**src/rtl/qam_rx_pkg.sv**
```systemverilog
// qam_rx_pkg: shared types, Gray level codes and slicer helpers for the QAM receive decimator.
package qam_rx_pkg;

    typedef enum logic {IDLE = 1'b0, RUN = 1'b1} state_t;

    localparam logic [1:0] LVL_N3 = 2'b00;
    localparam logic [1:0] LVL_N1 = 2'b01;
    localparam logic [1:0] LVL_P1 = 2'b11;
    localparam logic [1:0] LVL_P3 = 2'b10;

    // Decision boundary between the A and 3A levels after integrating UPS samples
    function automatic int slice_thresh(input int amp, input int ups);
        return 2 * amp * ups;
    endfunction

    function automatic logic [1:0] slice_rail(input int acc, input int t);
        return acc >= t ? LVL_P3 : acc >= 0 ? LVL_P1 : acc >= -t ? LVL_N1 : LVL_N3;
    endfunction

endpackage

```
**src/rtl/qam_slicer.sv**
```systemverilog
// qam_slicer: maps integrated I/Q sums to a 4-bit Gray-coded 16-QAM decision.
module qam_slicer
    import qam_rx_pkg::*;
#(
    parameter int ACC_W = 12,
    parameter int AMP   = 64,
    parameter int UPS   = 4
) (
    input  logic signed [ACC_W-1:0] acc_i,
    input  logic signed [ACC_W-1:0] acc_q,
    output logic        [3:0]       decision
);

    localparam int T = slice_thresh(AMP, UPS);

    always_comb decision = {slice_rail(int'(acc_i), T), slice_rail(int'(acc_q), T)};

endmodule

```
**src/rtl/qam_rx_decimator.sv**
```systemverilog
// qam_rx_decimator: integrate-and-dump matched filter, decimation by UPS and 16-QAM slicing.
module qam_rx_decimator
    import qam_rx_pkg::*;
#(
    parameter int UPS = 4,
    parameter int AMP = 64
) (
    input  logic        clk,
    input  logic        rst,
    input  logic        in_valid,
    input  logic        sync,
    input  logic [9:0]  I_in,
    input  logic [9:0]  Q_in,
    output logic [3:0]  data_out,
    output logic        out_valid,
    output logic [11:0] sym_count,
    output logic [11:0] spi_data_out
);

    localparam int PW    = $clog2(UPS);
    localparam int ACC_W = 10 + PW;

    state_t                  state, state_nx;
    logic signed [ACC_W-1:0] acc_i, acc_q, acc_i_nx, acc_q_nx;
    logic signed [ACC_W-1:0] smp_i, smp_q, sum_i, sum_q;
    logic        [PW-1:0]    phase, phase_nx;
    logic                    overrun, overrun_nx;
    logic                    last, dump;
    logic        [3:0]       decision;

    always_comb begin
        smp_i      = {{PW{I_in[9]}}, I_in};
        smp_q      = {{PW{Q_in[9]}}, Q_in};
        sum_i      = acc_i + smp_i;
        sum_q      = acc_q + smp_q;
        last       = phase == PW'(UPS - 1);
        state_nx   = state;
        acc_i_nx   = acc_i;
        acc_q_nx   = acc_q;
        phase_nx   = phase;
        overrun_nx = overrun;
        dump       = 1'b0;
        // A sync at phase 0 loads into an empty accumulator, so only a mid-symbol sync is an overrun
        if (in_valid && sync) begin
            state_nx   = RUN;
            acc_i_nx   = smp_i;
            acc_q_nx   = smp_q;
            phase_nx   = PW'(1);
            overrun_nx = overrun || (state == RUN && phase != '0);
        end else if (in_valid && state == RUN) begin
            dump     = last;
            acc_i_nx = last ? '0 : sum_i;
            acc_q_nx = last ? '0 : sum_q;
            phase_nx = phase + 1'b1;
        end
    end

    qam_slicer #(.ACC_W(ACC_W), .AMP(AMP), .UPS(UPS)) u_slicer (
        .acc_i    (sum_i),
        .acc_q    (sum_q),
        .decision (decision)
    );

    always_ff @(posedge clk or negedge rst) begin
        if (!rst) begin
            state     <= IDLE;
            acc_i     <= '0;
            acc_q     <= '0;
            phase     <= '0;
            overrun   <= 1'b0;
            out_valid <= 1'b0;
            data_out  <= '0;
            sym_count <= '0;
        end else begin
            state     <= state_nx;
            acc_i     <= acc_i_nx;
            acc_q     <= acc_q_nx;
            phase     <= phase_nx;
            overrun   <= overrun_nx;
            out_valid <= dump;
            if (dump) begin
                data_out  <= decision;
                sym_count <= sym_count + 1'b1;
            end
        end
    end

    assign spi_data_out = {state == RUN, overrun, 2'b00, data_out, 4'b0000};

endmodule

```
**config.mk**
```make
export PLATFORM = asap7
export DESIGN_NAME = qam_rx_decimator
export DESIGN_NICKNAME = d
export VERILOG_FILES = /design/src/rtl/qam_rx_pkg.sv /design/src/rtl/qam_slicer.sv /design/src/rtl/qam_rx_decimator.sv
export SDC_FILE = /design/constraint.sdc
export NUM_CORES = 1
export LEC_CHECK = 0
export CORE_MARGIN = 1
export CORE_UTILIZATION = 60
export CORNER = WC
export CTS_BUF_LIST = BUFx2_ASAP7_75t_R
export DETAILED_ROUTE_END_ITERATION = 10
export DONT_BUFFER_PORTS = 1
export HOLD_SLACK_MARGIN = 12.0
export PLACE_DENSITY_LB_ADDON = 0.12
export REMOVE_ABC_BUFFERS = 1
export SETUP_SLACK_MARGIN = 5.0
export SLEW_MARGIN = 20
export SYNTH_ARGS = -nofsm -noshare
export SYNTH_HDL_FRONTEND = slang
export SYNTH_HIERARCHICAL = 1
export SYNTH_MINIMUM_KEEP_SIZE = 0
export SYNTH_SLANG_ARGS = --single-unit
```
**constraint.sdc**
```tcl
# times in ps, capacitances in fF
create_clock -name clk -period 780 [get_ports clk]
set_clock_uncertainty 10 [all_clocks]
set_input_delay 78 -clock clk [delete_from_list [all_inputs] [get_ports clk]]
set_output_delay 78 -clock clk [all_outputs]
set_load 0.5 [all_outputs]
```
==> summary.txt, run 1 <==
ROUTING
------------------------------------------------------------------------------------------------------
First-pass iteration count of the detailed router                                                    4
Iteration-0 DRC count of the detailed router                                                       116
Average routed wire per standard cell                                                          1.81 um
Via count                                                                                         3216
Routed wire length                                                                              851 um
Remaining DRCs                                                                                       0
Via density per instance                                                                          6.84
Number of nets with antenna violations after detailed routing                                        0

CRITICAL PATH
------------------------------------------------------------------------------------------------------
Flop2flop setup slack                                                                           160 ps
Cell with the most instances on the worst path                                                   OR4x1
Element type at the critical path start                                                           flop
Category of the critical setup timing path                                                     reg2reg
Crit path cell chain                                                                      OR2x2 > OR4x1 > OR5x1 > OR3x1 > OR4x1 > NOR2x1 > XNOR2x2
Critical-path cell with the highest stage delay                                            DFFASRHQNx1
Req. time, crit path                                                                            831 ps
Arrival @ worst endpoint                                                                        671 ps
R2r endpoint                                                                              sym_count[11]
Type of element capturing the critical path                                                       flop
Source of the worst register-to-register timing path                                          phase[0]
Cell count of the worst reg-to-reg path                                                              7
Maximum fanout count along the critical path                                                         9
Largest stage delay, worst path                                                                 135 ps

TIMING
------------------------------------------------------------------------------------------------------
Timing-limited maximum frequency                                                              1.61 GHz
Max-slew violation total from the final report                                                       0
Transition time at the pin with the least slew margin                                           192 ps
RSZ-0062 raised after global routing                                                                no
Slew HR                                                                                          0.401
Post-layout minimum cycle time                                                                  620 ps
Setup violations, final                                                                              0
Final TNS setup                                                                                   0 ps
Hold violation total from the final report                                                           0
Final period utilization                                                                         0.795
Worst Slack Setup Final                                                                         160 ps

GRT
------------------------------------------------------------------------------------------------------
Aggregate global-route resource usage                                                           0.0882
Maximum number of pins on one net before global-route repair                                        46
Grt total ovfl                                                                                       0
GR Util M2                                                                                       0.184
Most used routing layer                                                                             M3
First-pass GRT wire length                                                                     1390 um
Via count of the first global-routing pass                                                        3051
M3 capacity usage during global routing                                                          0.191
Global routing usage on M4                                                                      0.0277

FINISH
------------------------------------------------------------------------------------------------------
Area of all placed cells without fillers                                                    53.3 sq um
Antenna diode count                                                                                  0
Net count reported at finish                                                                       431
Area growth from synthesis to layout                                                             13.8%
Share of layout cells above drive strength 1                                                     0.446
Sequential cell area in the final layout                                                    17.1 sq um
FILL cells                                                                                         427
Final Util                                                                                       0.701
Multi-input combinational cell area                                                         25.8 sq um

PLACE
------------------------------------------------------------------------------------------------------
Setup WS pre-CTS                                                                                174 ps
Final Wtd Congestion                                                                             0.516
Number of input and output port buffers inserted                                                     0
Placed wire-length estimate after detailed placement                                            585 um
Post-placement cell area                                                                    49.4 sq um

CTS
------------------------------------------------------------------------------------------------------
Buffer levels on the longest clock path                                                              2
Clock transition at the register clock pins on the worst setup and hold paths after CTS          70 ps
Clock sinks                                                                                         45
Number of buffers added by the clock tree synthesis step                                             5
Total number of H-tree levels                                                                        2
Clock tree from TritonCTS                                                                        built
Master cell of the clock root buffer                                                             BUFx2
Clock latency of the later-clocked register in the worst-skew pair                               86 ps

FLOORPLANNING
------------------------------------------------------------------------------------------------------
Total I/O pin count                                                                                 53
Die H                                                                                          10.8 um
Number of placement rows                                                                            32
Initial Utilization                                                                              0.617
Die width                                                                                      10.8 um
Core footprint                                                                              76.0 sq um
Die Outline Area                                                                             118 sq um

PWR
------------------------------------------------------------------------------------------------------
Power per standard cell area                                                              4190 nW/um^2
Peak supply drop                                                                             0.00120 V
Post-layout total power                                                                     0.000223 W
LEAKAGE                                                                                         454 nW

YOSYS
------------------------------------------------------------------------------------------------------
Number of instances in the synthesized netlist                                                     326
Synthesized area per cell                                                                  0.144 sq um
YS warnings                                                                                         33
Netlist area before placement                                                               46.9 sq um

WORST HOLD PATH
------------------------------------------------------------------------------------------------------
Worst hold-check path type                                                                    in2async

FLOW RUN
------------------------------------------------------------------------------------------------------
Max Cap Violations                                                                                   0

RUN STATUS
------------------------------------------------------------------------------------------------------
Outcome                                                                                      completed

[critical path: cells and delay by family, from the launching register on]
family	cells	cell delay, ps
flip-flops	1	135
AND/OR/NAND/NOR	6	412
XOR/XNOR	1	36
[how the worst max path moves through the flow]
stage                        start             to  slack, ps  cells after the start
after floorplan           phase[0]  sym_count[11]        202                      7
after global placement    phase[0]  sym_count[11]        186                      7
after detailed placement  phase[0]  sym_count[11]        174                      7
after CTS                 phase[0]  sym_count[11]        161                      7
after global routing      phase[0]  sym_count[11]        149                      7
final                     phase[0]  sym_count[11]        160                      7
[per-stage QoR]
step	hold slack, ps	cells
after floorplan	39.8	354
after global placement	40.9	419
after detailed placement	40.8	419
after CTS	12.2	465
after global routing	12.7	470
final	15.4	470
[timing repair]
action | CTS | global route
setup buffers | 0 | 0
hold buffers | 38 | 5
hold endpoints to repair | 69 | 6
[where the power goes]
| part | total [W] | switching, W | internal, W |
|---|---|---|---|
| Clock | 0.0000257 | 0.0000188 | 0.00000689 |
| Sequential | 0.0000719 | 0.00000876 | 0.0000631 |
| Combinational | 0.000126 | 0.0000510 | 0.0000745 |
[flip-flops by register name, indices dropped and copies added, names as in the netlist]
signal     flops
acc_i         12
acc_q         12
state          1
data_out       4
phase          2
sym_count     12
overrun        1
out_valid      1
[layer usage]
| layer | routed length [um] | part of all wire |
|---|---|---|
| M4 | 76 | 0.089 |
| M7 | 0 | 0 |
| M6 | 0 | 0 |
| M3 | 442 | 0.52 |
| M2 | 300 | 0.35 |
| M5 | 31 | 0.036 |
[area by class of cell]
class / instances / area share
clock inverter: 3 / 0.00492
inverter: 54 / 0.0445
tap: 64 / 0.0350
sequential: 45 / 0.320
multi-input combinational: 204 / 0.484
timing repair buffer: 44 / 0.0629
tie: 51 / 0.0418
clock buffer: 5 / 0.00683
[cell usage in the layout (no fill, tap or decap), drive strengths merged, types with 11 or more instances in the layout]
cell / instances
INV: 57
BUF: 49
DFFASRHQN: 45
TIEHI: 45
XNOR2: 37
AO222: 25
AND2: 18
AO21: 18
OR2: 13
NAND2: 12
XOR2: 11
Power figures use the tool's default switching activity.
==> inputs of run 2 (changes only) <==
Settings changed: ABC_AREA set to 1, CORE_UTILIZATION 60 to 59.
Clock period 780 ps to 560 ps, I/O delays scaled along.
==> run 2 against run 1 <==
Effect of this change: maximum frequency up 18%; final cell count up 24%; area after synthesis up 15%; sequential cell count stayed put; sequential power up 81%; utilization is 2.4 points lower; wire length increased by 14%; non-clock buffer count increased by 8; synthesized cell count increased by 30%; count of clock-buffer cells in the layout grew 1; critical path type unchanged; largest cell class unchanged.
==> summary.txt, run 2 <==
CTS
------------------------------------------------------------------------------------------------------
Clock transition at the register clock pins on the worst setup and hold paths after CTS          64 ps
Total number of H-tree levels                                                                        2
Clock sinks                                                                                         45
Master cell of the clock root buffer                                                             BUFx2
Clock tree from TritonCTS                                                                        built
Number of hold-repair buffers added at the cts stage                                                42
Clock latency of the later-clocked register in the worst-skew pair                               83 ps
Number of buffers inserted to repair setup after CTS                                                 0
Number of buffers added by the clock tree synthesis step                                             5
Buffer levels on the longest clock path                                                              2

YOSYS
------------------------------------------------------------------------------------------------------
Synthesized area per cell                                                                  0.127 sq um
YS warnings                                                                                         33
Number of instances in the synthesized netlist                                                     424
Netlist area before placement                                                               53.7 sq um

ROUTING
------------------------------------------------------------------------------------------------------
Remaining DRCs                                                                                       0
Wire length the detailed router placed on M2                                                    360 um
M3 routed WL                                                                                    473 um
DR WL M4                                                                                        113 um
Iteration-0 DRC count of the detailed router                                                       106
Via count                                                                                         3613
Number of nets with antenna violations after detailed routing                                        0
Routed wire length                                                                              970 um
Via density per instance                                                                          6.20
First-pass iteration count of the detailed router                                                    4
Average routed wire per standard cell                                                          1.66 um

RUN STATUS
------------------------------------------------------------------------------------------------------
Outcome                                                                                      completed

TIMING
------------------------------------------------------------------------------------------------------
Transition time at the pin with the least slew margin                                           174 ps
RSZ-0062 raised after global routing                                                                no
Hold violation total from the final report                                                           0
Setup violations, final                                                                              0
Slew HR                                                                                          0.456
Timing-limited maximum frequency                                                              1.90 GHz
Final TNS setup                                                                                   0 ps
Max-slew violation total from the final report                                                       0
Final period utilization                                                                         0.939
Post-layout minimum cycle time                                                                  526 ps

FLOORPLANNING
------------------------------------------------------------------------------------------------------
Total I/O pin count                                                                                 53
Number of placement rows                                                                            35
Die Outline Area                                                                             133 sq um
Core footprint                                                                              89.8 sq um
Die width                                                                                      11.5 um
Die H                                                                                          11.5 um
Initial Utilization                                                                              0.598

FINISH
------------------------------------------------------------------------------------------------------
Share of layout cells above drive strength 1                                                     0.290
Multi-input combinational cell area                                                         30.5 sq um
FILL cells                                                                                         492
Antenna diode count                                                                                  0
Most frequent cells in the layout                                                         INVx1 (83), BUFx2 (56), DFFASRHQNx1 (45), TIEHIx1 (45), NOR2x1 (39)
Biggest registers after layout                                                            acc_i (12), acc_q (12), sym_count (12)
Sequential cell area in the final layout                                                    17.1 sq um
Commonest non-fill, non-tap cell in the layout                                                   INVx1
Area growth from synthesis to layout                                                             13.3%
Net count reported at finish                                                                       538

WORST HOLD PATH
------------------------------------------------------------------------------------------------------
Worst hold-check path type                                                                      in2reg
Worst hold start                                                                               Q_in[2]

PLACE
------------------------------------------------------------------------------------------------------
Placed wire-length estimate after detailed placement                                            704 um
Number of input and output port buffers inserted                                                     0
Final Wtd Congestion                                                                             0.578

GRT
------------------------------------------------------------------------------------------------------
First-pass GRT wire length                                                                     1620 um
Aggregate global-route resource usage                                                           0.0914
Grt total ovfl                                                                                       0
Maximum number of pins on one net before global-route repair                                        46
Via count of the first global-routing pass                                                        3528

CRITICAL PATH
------------------------------------------------------------------------------------------------------
Req. time, crit path                                                                            608 ps
Category of the critical setup timing path                                                     reg2reg
Source of the worst register-to-register timing path                                          acc_q[1]
Type of element capturing the critical path                                                       flop
Arrival @ worst endpoint                                                                        573 ps
Element type at the critical path start                                                           flop
Launch point of the worst path                                                                acc_q[1]
Maximum fanout count along the critical path                                                         3

PWR
------------------------------------------------------------------------------------------------------
LEAKAGE                                                                                         533 nW
Power per standard cell area                                                              7600 nW/um^2
Post-layout total power                                                                     0.000463 W
Peak supply drop                                                                             0.00259 V

FLOW RUN
------------------------------------------------------------------------------------------------------
Max Cap Violations                                                                                   0

## run 2: cell count changes in the layout (fill, tap and decap cells not counted), sizes merged, moves of 9 or more
cell	previous run	this run
INV	57	100
AOI21	1	20
AND2	18	7
AO222	25	0
OAI21	7	28
XOR2	11	34
OR2	13	1
XNOR2	37	18
BUF	49	58
NOR2	4	43
NAND2	12	37
## run 2: critical path, cell delays in order, from the launching register on
cell and delay, ps:
DFFASRHQNx1 117, INVx1 36, FAx1 61, NOR3x1 50, OAI21x1 47, OAI21x1 24
XOR2x2 55, INVx1 19, INVx1 19, AOI21x1 17, NOR2x1 19, AO21x1 27
## run 2: power by group
group	switching [W]	internal, W	total (W)
Combinational	0.000155	0.000144	0.000299
Clock	0.0000239	0.00000932	0.0000332
Sequential	0.0000268	0.000103	0.000130
Total	0.000206	0.000256	0.000463
## run 2: area by class of cell
class                   instances  share of cell area
clock inverters                 2             0.00192
clock buffers                   6             0.00719
well taps                      70              0.0335
tie cells                      51              0.0366
flip-flops and latches         45               0.280
multi-input cells             259               0.501
repair buffers                 52              0.0647
inverters                      98              0.0752
## run 2: stage by stage
stage                util  cells  hold WS, ps  instance area (sq um)  setup WS (ps)
global route        0.678    583         12.4                   60.9           18.3
detailed placement  0.632    528         19.1                   56.7           43.9
finish              0.678    583         17.2                   60.9           34.4
CTS                 0.674    578         12.7                   60.5           33.1
global placement    0.632    528         19.0                   56.7           53.9
floorplan               -    453         17.8                   54.3           53.4
## run 2: worst paths after layout
kind,endpoint,slack (ps),cells after the start
worst max-delay path,data_out[0],34,11
worst min-delay path,acc_q[2],17,3
worst max register to register,data_out[0],34,11
worst min register to register,sym_count[9],72,1
max in group asynchronous,acc_i[6],468,4
min in group asynchronous,sym_count[9],20,4
## run 2: per-layer routing
metal	GRT usage	share of wire	vias to the layer above
M6	0	0	0
M5	0.0167	0.023	0
M4	0.0299	0.12	29
M7	0	0	-
M3	0.184	0.49	213
M2	0.215	0.37	1950
M1	-	-	1421
==> inputs of run 3 (changes only) <==
Settings changed: PLACE_DENSITY_LB_ADDON 0.12 to 0.3.
==> run 3 against run 2 <==
Effect of this change: worst setup slack gained 2.4 ps; critical endpoint unchanged; largest cell class unchanged; non-clock buffer count grew 1; highest routed layer unchanged; global-route usage shrank 0.12 points; critical path depth is the same.
==> summary.txt, run 3 (same netlist as run 2, synthesis figures left out) <==
CTS
------------------------------------------------------------------------------------------------------
Total number of H-tree levels                                                                        2
Buffer levels on the longest clock path                                                              2
Clock latency of the later-clocked register in the worst-skew pair                               81 ps
Number of buffers inserted to repair setup after CTS                                                 0
Master cell of the clock root buffer                                                             BUFx2
Clock sinks                                                                                         45
Clock transition at the register clock pins on the worst setup and hold paths after CTS          61 ps
Clock tree from TritonCTS                                                                        built
Number of buffers added by the clock tree synthesis step                                             5
Number of hold-repair buffers added at the cts stage                                                41

TIMING
------------------------------------------------------------------------------------------------------
Final period utilization                                                                         0.934
Hold violation total from the final report                                                           0
Setup violations, final                                                                              0
Final TNS setup                                                                                   0 ps
Post-layout minimum cycle time                                                                  523 ps
Timing-limited maximum frequency                                                              1.91 GHz
Max-slew violation total from the final report                                                       0
RSZ-0062 raised after global routing                                                                no
Transition time at the pin with the least slew margin                                           115 ps
Slew HR                                                                                          0.640

PLACE
------------------------------------------------------------------------------------------------------
Final Wtd Congestion                                                                             0.554
Number of input and output port buffers inserted                                                     0
Placed wire-length estimate after detailed placement                                            717 um

WORST HOLD PATH
------------------------------------------------------------------------------------------------------
Worst hold-check path type                                                                      in2reg

FLOORPLANNING
------------------------------------------------------------------------------------------------------
Core footprint                                                                              89.8 sq um
Die width                                                                                      11.5 um
Die Outline Area                                                                             133 sq um
Die H                                                                                          11.5 um
Number of placement rows                                                                            35
Initial Utilization                                                                              0.598
Total I/O pin count                                                                                 53

ROUTING
------------------------------------------------------------------------------------------------------
Remaining DRCs                                                                                       0
Iteration-0 DRC count of the detailed router                                                        49
Average routed wire per standard cell                                                          1.64 um
Via count                                                                                         3642
Via density per instance                                                                          6.24
Number of nets with antenna violations after detailed routing                                        0
Routed wire length                                                                              956 um
First-pass iteration count of the detailed router                                                    4

RUN STATUS
------------------------------------------------------------------------------------------------------
Outcome                                                                                      completed

FINISH
------------------------------------------------------------------------------------------------------
Multi-input combinational cell area                                                         30.5 sq um
Sequential cell area in the final layout                                                    17.1 sq um
FILL cells                                                                                         490
Net count reported at finish                                                                       539
Most frequent cells in the layout                                                         INVx1 (83), BUFx2 (59), DFFASRHQNx1 (45), TIEHIx1 (45), NOR2x1 (39)
Final Util                                                                                       0.679
Antenna diode count                                                                                  0
Commonest non-fill, non-tap cell in the layout                                                   INVx1
Biggest registers after layout                                                            acc_i (12), acc_q (12), sym_count (12)
Share of layout cells above drive strength 1                                                     0.292
Area growth from synthesis to layout                                                             13.5%

CRITICAL PATH
------------------------------------------------------------------------------------------------------
Largest stage delay, worst path                                                                 123 ps
Cell family with most CP delay                                                              flip-flops
CP bufs+invs                                                                                         2
Category of the critical setup timing path                                                     reg2reg
Maximum fanout count along the critical path                                                         4
Type of element capturing the critical path                                                       flop
Element type at the critical path start                                                           flop
Req. time, crit path                                                                            614 ps
Arrival @ worst endpoint                                                                        577 ps
Critical-path cell with the highest stage delay                                            DFFASRHQNx1
Crit path cell chain                                                                      NOR2x1 > FAx1 > NOR3x1 > OAI21x1 > OAI21x1 > XOR2x2 > INVx1 > INVx1 > AOI21x1 > NOR2x1 > AO21x1

GRT
------------------------------------------------------------------------------------------------------
Maximum number of pins on one net before global-route repair                                        46
Aggregate global-route resource usage                                                           0.0903
Via count of the first global-routing pass                                                        3547
Grt total ovfl                                                                                       0
First-pass GRT wire length                                                                     1590 um

FLOW RUN
------------------------------------------------------------------------------------------------------
Max Cap Violations                                                                                   0

PWR
------------------------------------------------------------------------------------------------------
Power per standard cell area                                                              7580 nW/um^2
Peak supply drop                                                                             0.00213 V
LEAKAGE                                                                                         535 nW

run 3: worst reg2reg max path: cells and delay by family, from the launching register on:
family | cells | stage delay [ps]
simple gates | 3 | 108
buf+inv | 2 | 38
flops | 1 | 123
compound gates | 4 | 115
fa+ha+maj | 1 | 57
xor+xnor | 1 | 54
run 3: path summary, 6_finish.rpt:
kind,startpoint,to,slack [ps],cells past startpoint
setup / recovery,acc_q[0],data_out[0],37,11
setup reg to reg,acc_q[0],data_out[0],37,11
hold / removal,I_in[7],acc_i[7],16,4
min in group asynchronous,rst,acc_q[8],25,4
max in group asynchronous,rst,acc_i[8],467,4
hold reg to reg,sym_count[9],sym_count[9],73,1
run 3: per-layer routing:
metal / routed length, um / GRT usage / vias to the layer above
M6: 0 / 0 / 0
M7: 0 / 0 / -
M1: - / - / 1423
M2: 337 / 0.198 / 1974
M5: 35 / 0.0226 / 0
M3: 483 / 0.191 / 197
M4: 100 / 0.0266 / 48
run 3: final cells by class:
class | count | share of cell area
Clock buffer | 8 | 0.00956
Inverter | 98 | 0.0751
Multi-Input combinational cell | 259 | 0.500
Sequential cell | 45 | 0.280
Tap cell | 70 | 0.0335
Tie cell | 51 | 0.0366
Timing Repair Buffer | 53 | 0.0658
run 3: report_power, final:
group	internal, W	total (W)	switching [W]
logic	0.000143	0.000298	0.000155
clock network	0.0000112	0.0000343	0.0000231
registers	0.000103	0.000129	0.0000263
total	0.000257	0.000462	0.000204
run 3: through the flow:
stage | instances | hold slack [ps] | setup WS, ps | instance area [sq um] | total power [W]
floorplan | 453 | 17.8 | 53.4 | 54.3 | 0.000394
global placement | 530 | 19.5 | 47.8 | 56.9 | 0.000414
detailed placement | 530 | 19.2 | 39.5 | 56.9 | 0.000419
CTS | 579 | 12.0 | 36.0 | 60.6 | 0.000462
global route | 584 | 12.1 | 15.9 | 61.0 | 0.000483
finish | 584 | 16.0 | 36.8 | 61.0 | 0.000462
